`config.mk`:
```
export PLATFORM = ihp-sg13g2
export DESIGN_NAME = cache_arbiter
export DESIGN_NICKNAME = d
export VERILOG_FILES = /design/src/rtl/cache_arb_pkg.sv /design/src/rtl/rr_arbiter.sv /design/src/rtl/cache_arbiter.sv
export SDC_FILE = /design/constraint.sdc
export NUM_CORES = 1
export LEC_CHECK = 0
export BUFFER_PORTS_ARGS = -buffer_cell sg13g2_buf_2
export CAP_MARGIN = 10
export CORE_UTILIZATION = 38
export CTS_CLUSTER_SIZE = 8
export DETAILED_ROUTE_END_ITERATION = 10
export GPL_ROUTABILITY_DRIVEN = 0
export PLACE_DENSITY = 0.59
export SETUP_SLACK_MARGIN = 0.05
export SLEW_MARGIN = 20
export SYNTH_ARGS = -nofsm -noshare
export SYNTH_HDL_FRONTEND = slang
export SYNTH_SLANG_ARGS = --single-unit
export TNS_END_PERCENT = 5
```
`constraint.sdc`:
```
create_clock -name clk -period 2.3 [get_ports clk]
set_input_delay 0.575 -clock clk [delete_from_list [all_inputs] [get_ports clk]]
set_output_delay 0.575 -clock clk [all_outputs]
set_load 0.02 [all_outputs]
```
`src/rtl/cache_arb_pkg.sv`:
```
// Shared types and width helpers for the cache arbiter.
package cache_arb_pkg;

    // Arbiter transaction states
    typedef enum logic [1:0] {
        ST_IDLE  = 2'd0,
        ST_ISSUE = 2'd1,
        ST_WAIT  = 2'd2,
        ST_RESP  = 2'd3
    } arb_state_e;

    localparam int unsigned DEF_TIMEOUT = 15;

    // Address width for a backing RAM of the given depth
    function automatic int unsigned addr_width(input int unsigned depth);
        return (depth > 1) ? $clog2(depth) : 1;
    endfunction

    // Requester-index width (at least one bit)
    function automatic int unsigned idx_width(input int unsigned n);
        return (n > 1) ? $clog2(n) : 1;
    endfunction

    // Watchdog counter width; it must be able to hold TIMEOUT itself
    function automatic int unsigned cnt_width(input int unsigned timeout);
        return $clog2(timeout + 1);
    endfunction

    localparam int unsigned DEF_CNT_W = cnt_width(DEF_TIMEOUT);

endpackage

```
`src/rtl/rr_arbiter.sv`:
```
// Round-robin arbiter: picks the first requester at or after the pointer.
// Ports:
//   clk, rst   - clock, asynchronous active-high reset
//   req        - request vector
//   advance    - a grant is being taken; pointer moves past grant_idx
//   grant      - one-hot grant (combinational)
//   grant_idx  - index of the granted requester (combinational)
module rr_arbiter
    import cache_arb_pkg::*;
#(
    parameter  int unsigned N     = 2,
    localparam int unsigned IDX_W = idx_width(N)
) (
    input  logic             clk,
    input  logic             rst,
    input  logic [N-1:0]     req,
    input  logic             advance,
    output logic [N-1:0]     grant,
    output logic [IDX_W-1:0] grant_idx
);

    logic [IDX_W-1:0] ptr_q;
    logic [IDX_W-1:0] ptr_d;
    logic [IDX_W:0]   cand;
    logic             found;

    // Scan N positions starting at the pointer, wrapping modulo N
    always_comb begin
        grant     = '0;
        grant_idx = '0;
        found     = 1'b0;
        cand      = '0;
        for (int unsigned k = 0; k < N; k++) begin
            cand = {1'b0, ptr_q} + (IDX_W + 1)'(k);
            if (cand >= (IDX_W + 1)'(N)) begin
                cand = cand - (IDX_W + 1)'(N);
            end
            if (!found && req[cand[IDX_W-1:0]]) begin
                found     = 1'b1;
                grant_idx = cand[IDX_W-1:0];
            end
        end
        if (found) begin
            grant[grant_idx] = 1'b1;
        end
    end

    // Pointer moves to the requester after the one just served
    always_comb begin
        ptr_d = ptr_q;
        if (advance) begin
            ptr_d = (grant_idx == IDX_W'(N - 1)) ? '0 : grant_idx + IDX_W'(1);
        end
    end

    always_ff @(posedge clk or posedge rst) begin
        if (rst) begin
            ptr_q <= '0;
        end else begin
            ptr_q <= ptr_d;
        end
    end

endmodule

```
`src/rtl/cache_arbiter.sv`:
```
// Shares one cache between NUM_REQ requesters, one transaction at a time.
// Flow: IDLE accept -> ISSUE one-cycle re/we strobe -> WAIT for done (or
// watchdog) -> RESP one-cycle completion pulse to the granted requester.
// Ports:
//   clk, rst               - clock, asynchronous active-high reset
//   req_valid/we/addr/wdata- per-requester request (addr/wdata flattened)
//   req_ready              - one-hot accept, combinational in IDLE
//   resp_valid             - one-hot one-cycle completion pulse
//   resp_rdata, resp_err   - read data / timeout flag, held until next RESP
//   cache_we/re/addr/wdata - to cache_top
//   cache_done/rdata       - from cache_top
module cache_arbiter
    import cache_arb_pkg::*;
#(
    parameter  int unsigned WIDTH     = 8,
    parameter  int unsigned RAM_DEPTH = 256,
    parameter  int unsigned NUM_REQ   = 2,
    parameter  int unsigned TIMEOUT   = DEF_TIMEOUT,
    localparam int unsigned ADDR_W    = addr_width(RAM_DEPTH),
    localparam int unsigned IDX_W     = idx_width(NUM_REQ),
    localparam int unsigned CNT_W     = cnt_width(TIMEOUT)
) (
    input  logic                      clk,
    input  logic                      rst,
    input  logic [NUM_REQ-1:0]        req_valid,
    input  logic [NUM_REQ-1:0]        req_we,
    input  logic [NUM_REQ*ADDR_W-1:0] req_addr,
    input  logic [NUM_REQ*WIDTH-1:0]  req_wdata,
    output logic [NUM_REQ-1:0]        req_ready,
    output logic [NUM_REQ-1:0]        resp_valid,
    output logic [WIDTH-1:0]          resp_rdata,
    output logic                      resp_err,
    output logic                      cache_we,
    output logic                      cache_re,
    output logic [ADDR_W-1:0]         cache_addr,
    output logic [WIDTH-1:0]          cache_wdata,
    input  logic                      cache_done,
    input  logic [WIDTH-1:0]          cache_rdata
);

    arb_state_e         state_q, state_d;
    logic               we_q, we_d;
    logic [ADDR_W-1:0]  addr_q, addr_d;
    logic [WIDTH-1:0]   wdata_q, wdata_d;
    logic [IDX_W-1:0]   idx_q, idx_d;
    logic [CNT_W-1:0]   cnt_q, cnt_d;
    logic [WIDTH-1:0]   rdata_q, rdata_d;
    logic               err_q, err_d;
    logic [NUM_REQ-1:0] resp_valid_q, resp_valid_d;
    logic               cache_we_q, cache_we_d;
    logic               cache_re_q, cache_re_d;
    logic               accept_c;

    logic [NUM_REQ-1:0] grant;
    logic [IDX_W-1:0]   grant_idx;

    logic [ADDR_W-1:0]  addr_arr  [NUM_REQ];
    logic [WIDTH-1:0]   wdata_arr [NUM_REQ];

    // Unflatten per-requester address and write data
    for (genvar i = 0; i < NUM_REQ; i++) begin : g_unpack
        assign addr_arr[i]  = req_addr[i*ADDR_W +: ADDR_W];
        assign wdata_arr[i] = req_wdata[i*WIDTH +: WIDTH];
    end

    // The pointer advances at accept rather than at RESP: no arbitration
    // happens in between, so the grant order is the same either way.
    rr_arbiter #(
        .N (NUM_REQ)
    ) u_rr (
        .clk       (clk),
        .rst       (rst),
        .req       (req_valid),
        .advance   (accept_c),
        .grant     (grant),
        .grant_idx (grant_idx)
    );

    // Next-state and registered-output logic
    always_comb begin
        state_d      = state_q;
        we_d         = we_q;
        addr_d       = addr_q;
        wdata_d      = wdata_q;
        idx_d        = idx_q;
        cnt_d        = cnt_q;
        rdata_d      = rdata_q;
        err_d        = err_q;
        resp_valid_d = '0;
        cache_we_d   = 1'b0;
        cache_re_d   = 1'b0;
        accept_c     = 1'b0;

        case (state_q)
            ST_IDLE: begin
                if (|req_valid) begin
                    accept_c   = 1'b1;
                    we_d       = req_we[grant_idx];
                    addr_d     = addr_arr[grant_idx];
                    wdata_d    = wdata_arr[grant_idx];
                    idx_d      = grant_idx;
                    cache_we_d = req_we[grant_idx];
                    cache_re_d = !req_we[grant_idx];
                    state_d    = ST_ISSUE;
                end
            end
            ST_ISSUE: begin
                cnt_d   = '0;
                state_d = ST_WAIT;
            end
            ST_WAIT: begin
                cnt_d = cnt_q + CNT_W'(1);
                // done takes precedence over an expiring watchdog
                if (cache_done) begin
                    rdata_d             = we_q ? '0 : cache_rdata;
                    err_d               = 1'b0;
                    resp_valid_d[idx_q] = 1'b1;
                    state_d             = ST_RESP;
                end else if (cnt_q == CNT_W'(TIMEOUT - 1)) begin
                    rdata_d             = '0;
                    err_d               = 1'b1;
                    resp_valid_d[idx_q] = 1'b1;
                    state_d             = ST_RESP;
                end
            end
            ST_RESP: begin
                state_d = ST_IDLE;
            end
            default: begin
                state_d = ST_IDLE;
            end
        endcase
    end

    always_ff @(posedge clk or posedge rst) begin
        if (rst) begin
            state_q      <= ST_IDLE;
            we_q         <= 1'b0;
            addr_q       <= '0;
            wdata_q      <= '0;
            idx_q        <= '0;
            cnt_q        <= '0;
            rdata_q      <= '0;
            err_q        <= 1'b0;
            resp_valid_q <= '0;
            cache_we_q   <= 1'b0;
            cache_re_q   <= 1'b0;
        end else begin
            state_q      <= state_d;
            we_q         <= we_d;
            addr_q       <= addr_d;
            wdata_q      <= wdata_d;
            idx_q        <= idx_d;
            cnt_q        <= cnt_d;
            rdata_q      <= rdata_d;
            err_q        <= err_d;
            resp_valid_q <= resp_valid_d;
            cache_we_q   <= cache_we_d;
            cache_re_q   <= cache_re_d;
        end
    end

    // Ready is combinational; masked by rst so every output is 0 in reset
    assign req_ready   = (state_q == ST_IDLE && !rst) ? grant : '0;
    assign resp_valid  = resp_valid_q;
    assign resp_rdata  = rdata_q;
    assign resp_err    = err_q;
    assign cache_we    = cache_we_q;
    assign cache_re    = cache_re_q;
    assign cache_addr  = addr_q;
    assign cache_wdata = wdata_q;

endmodule

```
==> results of run 1 <==
-- routing by layer --
| metal | vias to the layer above | global-route usage | share of wire |
|---|---|---|---|
| Metal5 | - | 0 | 0.0010 |
| Metal4 | 4 | 0 | 0.0079 |
| Metal3 | 16 | 0.1022 | 0.44 |
| Metal2 | 881 | 0.1760 | 0.56 |
| Metal1 | 1046 | - | - |
-- final cells by class --
type                            instances  area, um^2  area share
Clock buffer                            9       130.6     0.02915
Timing Repair Buffer                  105       901.8      0.2012
Multi-Input combinational cell        158        1522      0.3397
Sequential cell                        38        1862      0.4154
Inverter                               10       54.43     0.01215
Clock inverter                          2       10.89    0.002429
-- registers in the layout (all words and copies together), names as in the netlist --
name,flops
cache_addr,8
cache_re,1
cache_wdata,8
cache_we,1
cnt_q,4
idx_q,1
resp_err,1
resp_rdata,8
resp_valid,2
state_q,2
u_rr.ptr_q,1
we_q,1
-- where the power goes --
group | internal [mW] | total (mW) | switching, mW
combinational | 0.368 | 0.926 | 0.558
clock | 0.146 | 0.296 | 0.149
sequential | 1.29 | 1.42 | 0.126
-- worst reg2reg max path: stages, from the launching register on --
cell and delay (ps):
dfrbpq_1 250, nor2_2 150, buf_1 200, buf_1 200, buf_1 200, nand4_1 150
nand3_1 80
-- worst min-delay path by stage --
| stage | cells past startpoint | end | start | slack, ps |
|---|---|---|---|---|
| after floorplan | 1 | resp_valid[0]$_DFF_PP0_ | idx_q$_DFFE_PP0P_ | 240 |
| after global placement | 1 | resp_valid[0]$_DFF_PP0_ | idx_q$_DFFE_PP0P_ | 250 |
| after detailed placement | 1 | resp_valid[0]$_DFF_PP0_ | idx_q$_DFFE_PP0P_ | 250 |
| after CTS | 1 | resp_valid[0]$_DFF_PP0_ | idx_q$_DFFE_PP0P_ | 270 |
| after global routing | 1 | resp_valid[0]$_DFF_PP0_ | idx_q$_DFFE_PP0P_ | 280 |
| final | 1 | resp_valid[0]$_DFF_PP0_ | idx_q$_DFFE_PP0P_ | 270 |
-- cells in the final DEF (no fill, tap or decap), types with 4 or more instances in the layout --
cell type and instances:
a21oi_1 5, a22oi_1 4, and2_1 6, buf_1 28
buf_2 77, buf_4 9, dfrbpq_1 38, inv_1 12
nand2_1 11, nand2b_1 4, nand3_1 28, nand4_1 41
nor2_1 5, nor2b_1 12, o21ai_1 29
-- cells by family (layout without fill, tap and decap cells) --
family / count (synthesis) / count (layout) / synth area share
compound gates: 39 / 39 / 0.09722
flops: 38 / 38 / 0.4940
xor+xnor: 2 / 2 / 0.007704
buf+inv: 29 / 126 / 0.1021
simple gates: 117 / 117 / 0.2990
-- per-stage QoR --
stage | setup WS, ps | power (mW) | hold WS [ps] | utilization | std cells
2_1_floorplan | 278.9 | 2.130 | 237.1 | - | 225
3_3_place_gp | 657.7 | 2.347 | 247.3 | 0.4645 | 311
3_5_place_dp | 637.8 | 2.364 | 248.9 | 0.4645 | 311
4_1_cts | 496.8 | 2.666 | 266.2 | 0.4796 | 322
5_1_grt | 388.8 | 2.808 | 276.1 | 0.4796 | 322
6_report | 530.4 | 2.639 | 265.3 | 0.4796 | 322
==> flow_summary.toml, run 1 <==
[worst_setup_path]
critPathLaunch = "state_q[0]$_DFFE_PP0P_"
cp.depth = 5
arrival_ps = 1190
worst_setup_path_start_kind = "flop"
end_kind = "output pin"
critical_path.top_delay_family = "simple AND/OR/NAND/NOR gates"
cp_max_fo = 8
crit_path_max_incr_delay_ps = 250
cp_cell_sequence = "or2_2 -> buf_1 -> nor2_1 -> and3_1 -> buf_2"
reg2reg_depth = 6
cp_num_buf_inv = 2
reg2reg_slack_ps = 970
cpMaxStageDelayCell = "dfrbpq_1"
worst-setup-path-type = "reg -> out"
r2r-start = "state_q[0]$_DFFE_PP0P_"
endpoint = "req_ready[0]"
r2r_end = "cache_addr[7]$_DFFE_PP0P_"
worstPathRequired_ps = 1730

[layout]
n_fill_cell = 578
synthToLayoutAreaGrowth_pct = 18.92
n_antenna_cell = 0
final_layout_size_suffix_gt1_frac = 0.2795
layout.nets = 369
design_area_mm2 = 0.004482

[floorplan]
start_util = 0.4033
fp-row-count = 25
die_x_um = 134.6
ios = 78
dieArea_mm2 = 0.01811
fp.dieH_um = 134.6
core_area_mm2 = 0.009344
nWellTaps = 0

[yosys]
synth_warnings = 1
netlist_instances = 225
ys_dominant_reg_cell = "dfrbpq_1"
yosysTopAreaCell = "dfrbpq_1"
synth_top_area_frac = 0.4940
synth_common_cells = "41 x nand4_1, 38 x dfrbpq_1, 29 x o21ai_1, 28 x nand3_1, 12 x nor2b_1"
synth_cell_types = 25
ys_ff_latch = 38
synth_nets = 272
synth.avg_cell_area_um2 = 16.75
post-synth-top-count-cell = "nand4_1"
yosysSeqAreaShare = 0.4940
syn_area_mm2 = 0.003769
ys_top_cells_by_area = "dfrbpq_1 49%, nand4_1 12%, o21ai_1 7.0%"

[timing]
fin_tns_setup_ps = 0
rsz0062_at_grt = "false"
setup_viol = 0
fmax_mhz = 565.1
hold_viol = 0
maxSlewHeadroom = 0.8997
tightest_slew_ps = 251.6
clock_skew_ps = 6.165
drv_fanout = 0
period_share = 0.7694
final_max_slew_viol_count = 0
min_period_ps = 1770

[routing]
finalWirelength_mm = 8.754
vias = 1947
drt-metal2-wl_mm = 4.860
avgRoutedWirePerCell_um = 27.19
wl_metal4_um = 69
dr.first_iter.drc_count = 173
wl_metal3_mm = 3.815
ant_nets = 0
viasPerCell = 6.047
dr.pass1.iters = 4
drc_errors = 0

[placement]
portBuffers = 77
hpwl_mm = 6.893
dpl_cell_area_mm2 = 0.004340

[clock_tree]
cts_resized = 0
clk_latency_ps = 220
cts_buffers = 9
tritoncts = "done"
clock_sinks = 38
ctsHtreeMaxLevel = 3
hold_buffers = 0
cts_setup_buffers = 0
root_buffer = "buf_4"
clkTransAtPathRegs_ps = 40
clock_path_buffers = 2

[global_routing]
grt_pass1_vias = 2043
antenna_found_initial = 0
grt_pass1_wl_mm = 13.56
grt_max_degree = 9
grt_overflow_total = 0
track_usage = 0.06740

[power]
peakVddDrop_v = 0.003444
p_leak_nw = 322.6
p_per_area_mw_per_mm2 = 588.9

[outcome]
status = "finished, final reports clean"

[min_path]
hold_path.class = "reg -> reg"

[flow_run]
max_cap_violations = 0
No activity file was read; power rests on OpenSTA's default activity.
==> run 2, diff against run 1 <==
--- a/config.mk
+++ b/config.mk
@@ -5,13 +5,14 @@
 export SDC_FILE = /design/constraint.sdc
 export NUM_CORES = 1
 export LEC_CHECK = 0
+export ABC_AREA = 1
 export BUFFER_PORTS_ARGS = -buffer_cell sg13g2_buf_2
 export CAP_MARGIN = 10
 export CORE_UTILIZATION = 38
 export CTS_CLUSTER_SIZE = 8
 export DETAILED_ROUTE_END_ITERATION = 10
 export GPL_ROUTABILITY_DRIVEN = 0
-export PLACE_DENSITY = 0.59
+export PLACE_DENSITY = 0.61
 export SETUP_SLACK_MARGIN = 0.05
 export SLEW_MARGIN = 20
 export SYNTH_ARGS = -nofsm -noshare
==> constraint.sdc (replaced) <==
create_clock -name clk -period 1.7 [get_ports clk]
set_input_delay 0.425 -clock clk [delete_from_list [all_inputs] [get_ports clk]]
set_output_delay 0.425 -clock clk [all_outputs]
set_load 0.02 [all_outputs]
==> flow_summary.toml, run 2 <==
[min_path]
hold_path_startpoint = "idx_q$_DFFE_PP0P_"
holdPathStages = 1
worstHoldEndpoint = "resp_valid[0]$_DFF_PP0_"
hold_path.class = "reg -> reg"

[worst_setup_path]
reg2reg_slack_ps = 560
critPathLaunch = "state_q[0]$_DFFE_PP0P_"
worstPathRequired_ps = 1270
r2r_end = "cache_addr[1]$_DFFE_PP0P_"
worst-setup-path-type = "reg -> out"
arrival_ps = 1010
end_kind = "output pin"
r2r-start = "state_q[0]$_DFFE_PP0P_"
reg2reg_depth = 7
worst_setup_path_start_kind = "flop"
cp_max_fo = 7

[power]
comb_power_share = 0.312
power.share.clock = 0.119
seqPwrFrac = 0.569
p_per_area_mw_per_mm2 = 820.4
swShare = 0.2920
p_switching_mw = 0.9706
peakVddDrop_v = 0.006910
intPower_mw = 2.353
p_leak_nw = 257.2

[layout]
final_common_cell = "buf_2"
area.sequential_mm2 = 0.001862
layout_common_cells = "79 x buf_2, 56 x nand2_1, 38 x dfrbpq_1"
layout.nets = 339
final_layout_size_suffix_gt1_frac = 0.3596
utilization = 0.5137
n_fill_cell = 482
design_area_mm2 = 0.004052
synthToLayoutAreaGrowth_pct = 27.82
multi_input_area_mm2 = 0.001118
n_antenna_cell = 0

[yosys]
yosysTopAreaCell = "dfrbpq_1"
ys_ff_latch = 38
synth_warnings = 1
yosysSeqAreaShare = 0.5873
syn_area_mm2 = 0.003170
synth_top_area_frac = 0.5873
ys_dominant_reg_cell = "dfrbpq_1"
synth_nets = 241
synth_cell_types = 18
ys_top_cells_by_area = "dfrbpq_1 59%, nand2_1 13%, nand3_1 10%"
synth.avg_cell_area_um2 = 16.34
netlist_instances = 194
synth_common_cells = "56 x nand2_1, 38 x dfrbpq_1, 36 x nand3_1, 14 x inv_1, 10 x nand2_2"
post-synth-top-count-cell = "nand2_1"

[global_routing]
grt_max_degree = 9
antenna_found_initial = 0
grt_overflow_total = 0
track_usage = 0.06180
grt_pass1_vias = 1710
grt_pass1_wl_mm = 10.63

[routing]
drc_errors = 0
wl_metal4_um = 48
avgRoutedWirePerCell_um = 23.49
finalWirelength_mm = 6.858
ant_nets = 0
viasPerCell = 5.274
dr.pass1.iters = 4
vias = 1540
wl_metal3_mm = 3.509
dr.first_iter.drc_count = 56
drt-metal2-wl_mm = 3.300

[timing]
period_share = 0.8412
fmax_mhz = 699.3
rsz0062_at_grt = "false"
tightest_slew_ps = 234.9
min_period_ps = 1430
drv_fanout = 0
clock_skew_ps = 3.542
maxSlewHeadroom = 0.9063
hold_viol = 0
fin_tns_setup_ps = 0
final_max_slew_viol_count = 0
setup_viol = 0

[floorplan]
core_area_mm2 = 0.007887
dieArea_mm2 = 0.01596
nWellTaps = 0
die_x_um = 126.3
ios = 78
start_util = 0.4019
fp.dieH_um = 126.3
fp-row-count = 23

[clock_tree]
cts_resized = 0
tritoncts = "done"
clkTransAtPathRegs_ps = 40
clk_latency_ps = 220
root_buffer = "buf_4"
cts_buffers = 9
hold_buffers = 0
cts_setup_buffers = 0
clock_path_buffers = 2
clock_sinks = 38
ctsHtreeMaxLevel = 3

[placement]
hpwl_mm = 5.496
dpl_cell_area_mm2 = 0.003910
portBuffers = 77

[outcome]
status = "finished, final reports clean"

[flow_run]
max_cap_violations = 0
## run 2: cell types whose count changed after synthesis, sizes merged, moves of 6 or more
cell / delta
nand4: -33
nand3: +8
and2: -6
buf: -11
nor2b: -12
nand2: +54
o21ai: -25
inv: +7
## run 2: how the worst max path moves through the flow
stage	to	slack, ps
floorplan	req_ready[0]	300
global placement	req_ready[0]	340
detailed placement	cache_addr[3]$_DFFE_PP0P_	330
CTS	req_ready[0]	250
global route	req_ready[0]	120
finish	req_ready[0]	270
## run 2: logic make-up after synthesis
logic type / after synthesis / share of synthesized area
AND/OR/NAND/NOR: 122 / 0.3263
flip-flops: 38 / 0.5873
buffers and inverters: 25 / 0.06010
AO/OA/AOI/OAI: 9 / 0.02632
## run 2: routing by layer
metal   share of wire  global-route usage  vias to the layer above
Metal1              -                   -                      858
Metal5              0                   0                        -
Metal3           0.51              0.1122                       15
Metal2           0.48              0.1374                      667
Metal4         0.0070                   0                        0
## run 2: critical path, stage by stage, from the launching register on
cell	delay [ps]
dfrbpq_1	200
nor2_1	80
inv_1	90
nor2_2	110
inv_2	90
nor3_1	90
buf_2	130
## run 2: layout make-up
class / instances / area share
repair buffers: 95 / 0.2056
clock buffers: 9 / 0.03224
flip-flops and latches: 38 / 0.4595
clock inverters: 2 / 0.002687
inverters: 17 / 0.02418
multi-input cells: 131 / 0.2759
## run 2: power groups by stage
stage                     logic, mW  clock network (mW)  registers [mW]
after global placement         1.03                   0            1.91
after CTS                      1.05               0.411            1.90
final                          1.04               0.397            1.89
after detailed placement       1.05                   0            1.91
after global routing           1.16               0.451            1.92
after floorplan               0.489                   0            2.05
## run 2: per-stage QoR
step           power [mW]  cells  hold WS [ps]  setup slack (ps)
2_1_floorplan       2.542    194         232.1             302.3
3_3_place_gp        2.940    281         235.6             341.9
3_5_place_dp        2.955    281         241.1             332.3
4_1_cts             3.356    292         249.4             249.0
5_1_grt             3.530    292         265.5             124.2
6_report            3.324    292         247.8             269.9
==> run 3, diff against run 2 <==
==> constraint.sdc (replaced) <==
create_clock -name clk -period 1.46 [get_ports clk]
set_input_delay 0.365 -clock clk [delete_from_list [all_inputs] [get_ports clk]]
set_output_delay 0.365 -clock clk [all_outputs]
set_load 0.02 [all_outputs]
==> flow_summary.toml, run 3 (synthesized netlist as in run 2, its figures left out) <==
[placement]
hpwl_mm = 5.613
portBuffers = 77

[routing]
wl_metal4_um = 36
wl_metal3_mm = 3.453
avgRoutedWirePerCell_um = 23.66
drt-metal2-wl_mm = 3.466
drc_errors = 0
dr.first_iter.drc_count = 78
ant_nets = 0
finalWirelength_mm = 6.956
dr.pass1.iters = 4
vias = 1532
viasPerCell = 5.211

[floorplan]
fp-row-count = 23
fp.dieH_um = 126.3
ios = 78
die_x_um = 126.3
core_area_mm2 = 0.007887
start_util = 0.4019
nWellTaps = 0
dieArea_mm2 = 0.01596

[worst_setup_path]
cp_cell_sequence = "nor2_1 -> inv_1 -> nor2_2 -> inv_2 -> nor3_2 -> buf_2"
worst-setup-path-type = "reg -> out"
critPathLaunch = "state_q[0]$_DFFE_PP0P_"
worst_setup_path_start_kind = "flop"
cpMaxStageDelayCell = "dfrbpq_1"
cp_max_fo = 7
end_kind = "output pin"
crit_path_max_incr_delay_ps = 200
worstPathRequired_ps = 1100
r2r-start = "u_rr.ptr_q$_DFFE_PP0P_"
arrival_ps = 920

[clock_tree]
tritoncts = "done"
clkTransAtPathRegs_ps = 40
ctsHtreeMaxLevel = 3
clock_path_buffers = 2
cts_setup_buffers = 0
root_buffer = "buf_4"
clock_sinks = 38
cts_buffers = 9
clk_latency_ps = 230

[timing]
clock_skew_ps = 2.378
final_max_slew_viol_count = 0
maxSlewHeadroom = 0.9141
rsz0062_at_grt = "false"
setup_viol = 0
fin_tns_setup_ps = 0
min_period_ps = 1283
fmax_mhz = 779.7
hold_viol = 0
period_share = 0.8785
whs_ps = 252.4
tightest_slew_ps = 215.4
drv_fanout = 0

[global_routing]
grt_pass1_wl_mm = 10.79
grt_overflow_total = 0
grt_pass1_vias = 1681
antenna_found_initial = 0
grt_max_degree = 9
track_usage = 0.06367

[layout]
layout_common_cells = "79 x buf_2, 56 x nand2_1, 38 x dfrbpq_1"
final_common_cell = "buf_2"
multi_input_area_mm2 = 0.001125
n_fill_cell = 479
n_antenna_cell = 0
synthToLayoutAreaGrowth_pct = 28.51
area.sequential_mm2 = 0.001862
layout.nets = 341
final_layout_size_suffix_gt1_frac = 0.3605

[power]
p_leak_nw = 256.3
p_total_mw = 3.866
peakVddDrop_v = 0.01748
p_per_area_mw_per_mm2 = 949.0

[outcome]
status = "finished, final reports clean"

[flow_run]
max_cap_violations = 0

[min_path]
hold_path_startpoint = "idx_q$_DFFE_PP0P_"
hold_path.class = "reg -> reg"
-- run 3: layer usage --
metal   track usage  vias to the layer above  share of wire
Metal5            0                        -              0
Metal4            0                        0         0.0052
Metal3       0.1110                       12           0.50
Metal2       0.1476                      658           0.50
Metal1            -                      862              -
-- run 3: critical path, delay by kind of cell (launching register included) --
kind | cells | cell delay, ps
buffers and inverters | 3 | 260
and+or+nand+nor | 3 | 230
DFF | 1 | 200
-- run 3: final cells by class --
type                       instances  share of cell area
inverter                          17             0.02405
multi-input combinational        131              0.2762
clock buffer                       9             0.03207
timing repair buffer              97              0.2080
sequential                        38              0.4570
clock inverter                     2            0.002673
-- run 3: final timing paths --
path	endpoint	depth (start not counted)	slack [ps]
max	req_ready[0]	6	180
min	resp_valid[0]$_DFF_PP0_	1	250
max reg2reg	cache_addr[1]$_DFFE_PP0P_	8	400
min reg2reg	resp_valid[0]$_DFF_PP0_	1	250
max in group asynchronous	cache_addr[2]$_DFFE_PP0P_	4	620
min in group asynchronous	cnt_q[1]$_DFFE_PP0P_	3	610
-- run 3: timing repair --
item,in CTS,in global routing
resized for setup,0,1
hold buffers,0,0
setup endpoints to repair,0,1
endpoints found under the hold margin,0,0
-- run 3: metrics by stage --
stage                     instance area (um^2)  utilization  std cells  worst slack (ps)
after CTS                                 4066       0.5155        294             113.9
after global placement                    3925       0.4976        283             225.1
final                                     4073       0.5164        294             177.5
after global routing                      4073       0.5164        294             73.86
after floorplan                           3170            -        194             182.3
after detailed placement                  3925       0.4976        283             162.7
-- run 3: where the power goes --
group	switching [mW]	internal (mW)	total [mW]
Combinational	0.735	0.460	1.20
Clock	0.239	0.230	0.469
Sequential	0.146	2.06	2.20
Total	1.12	2.75	3.87
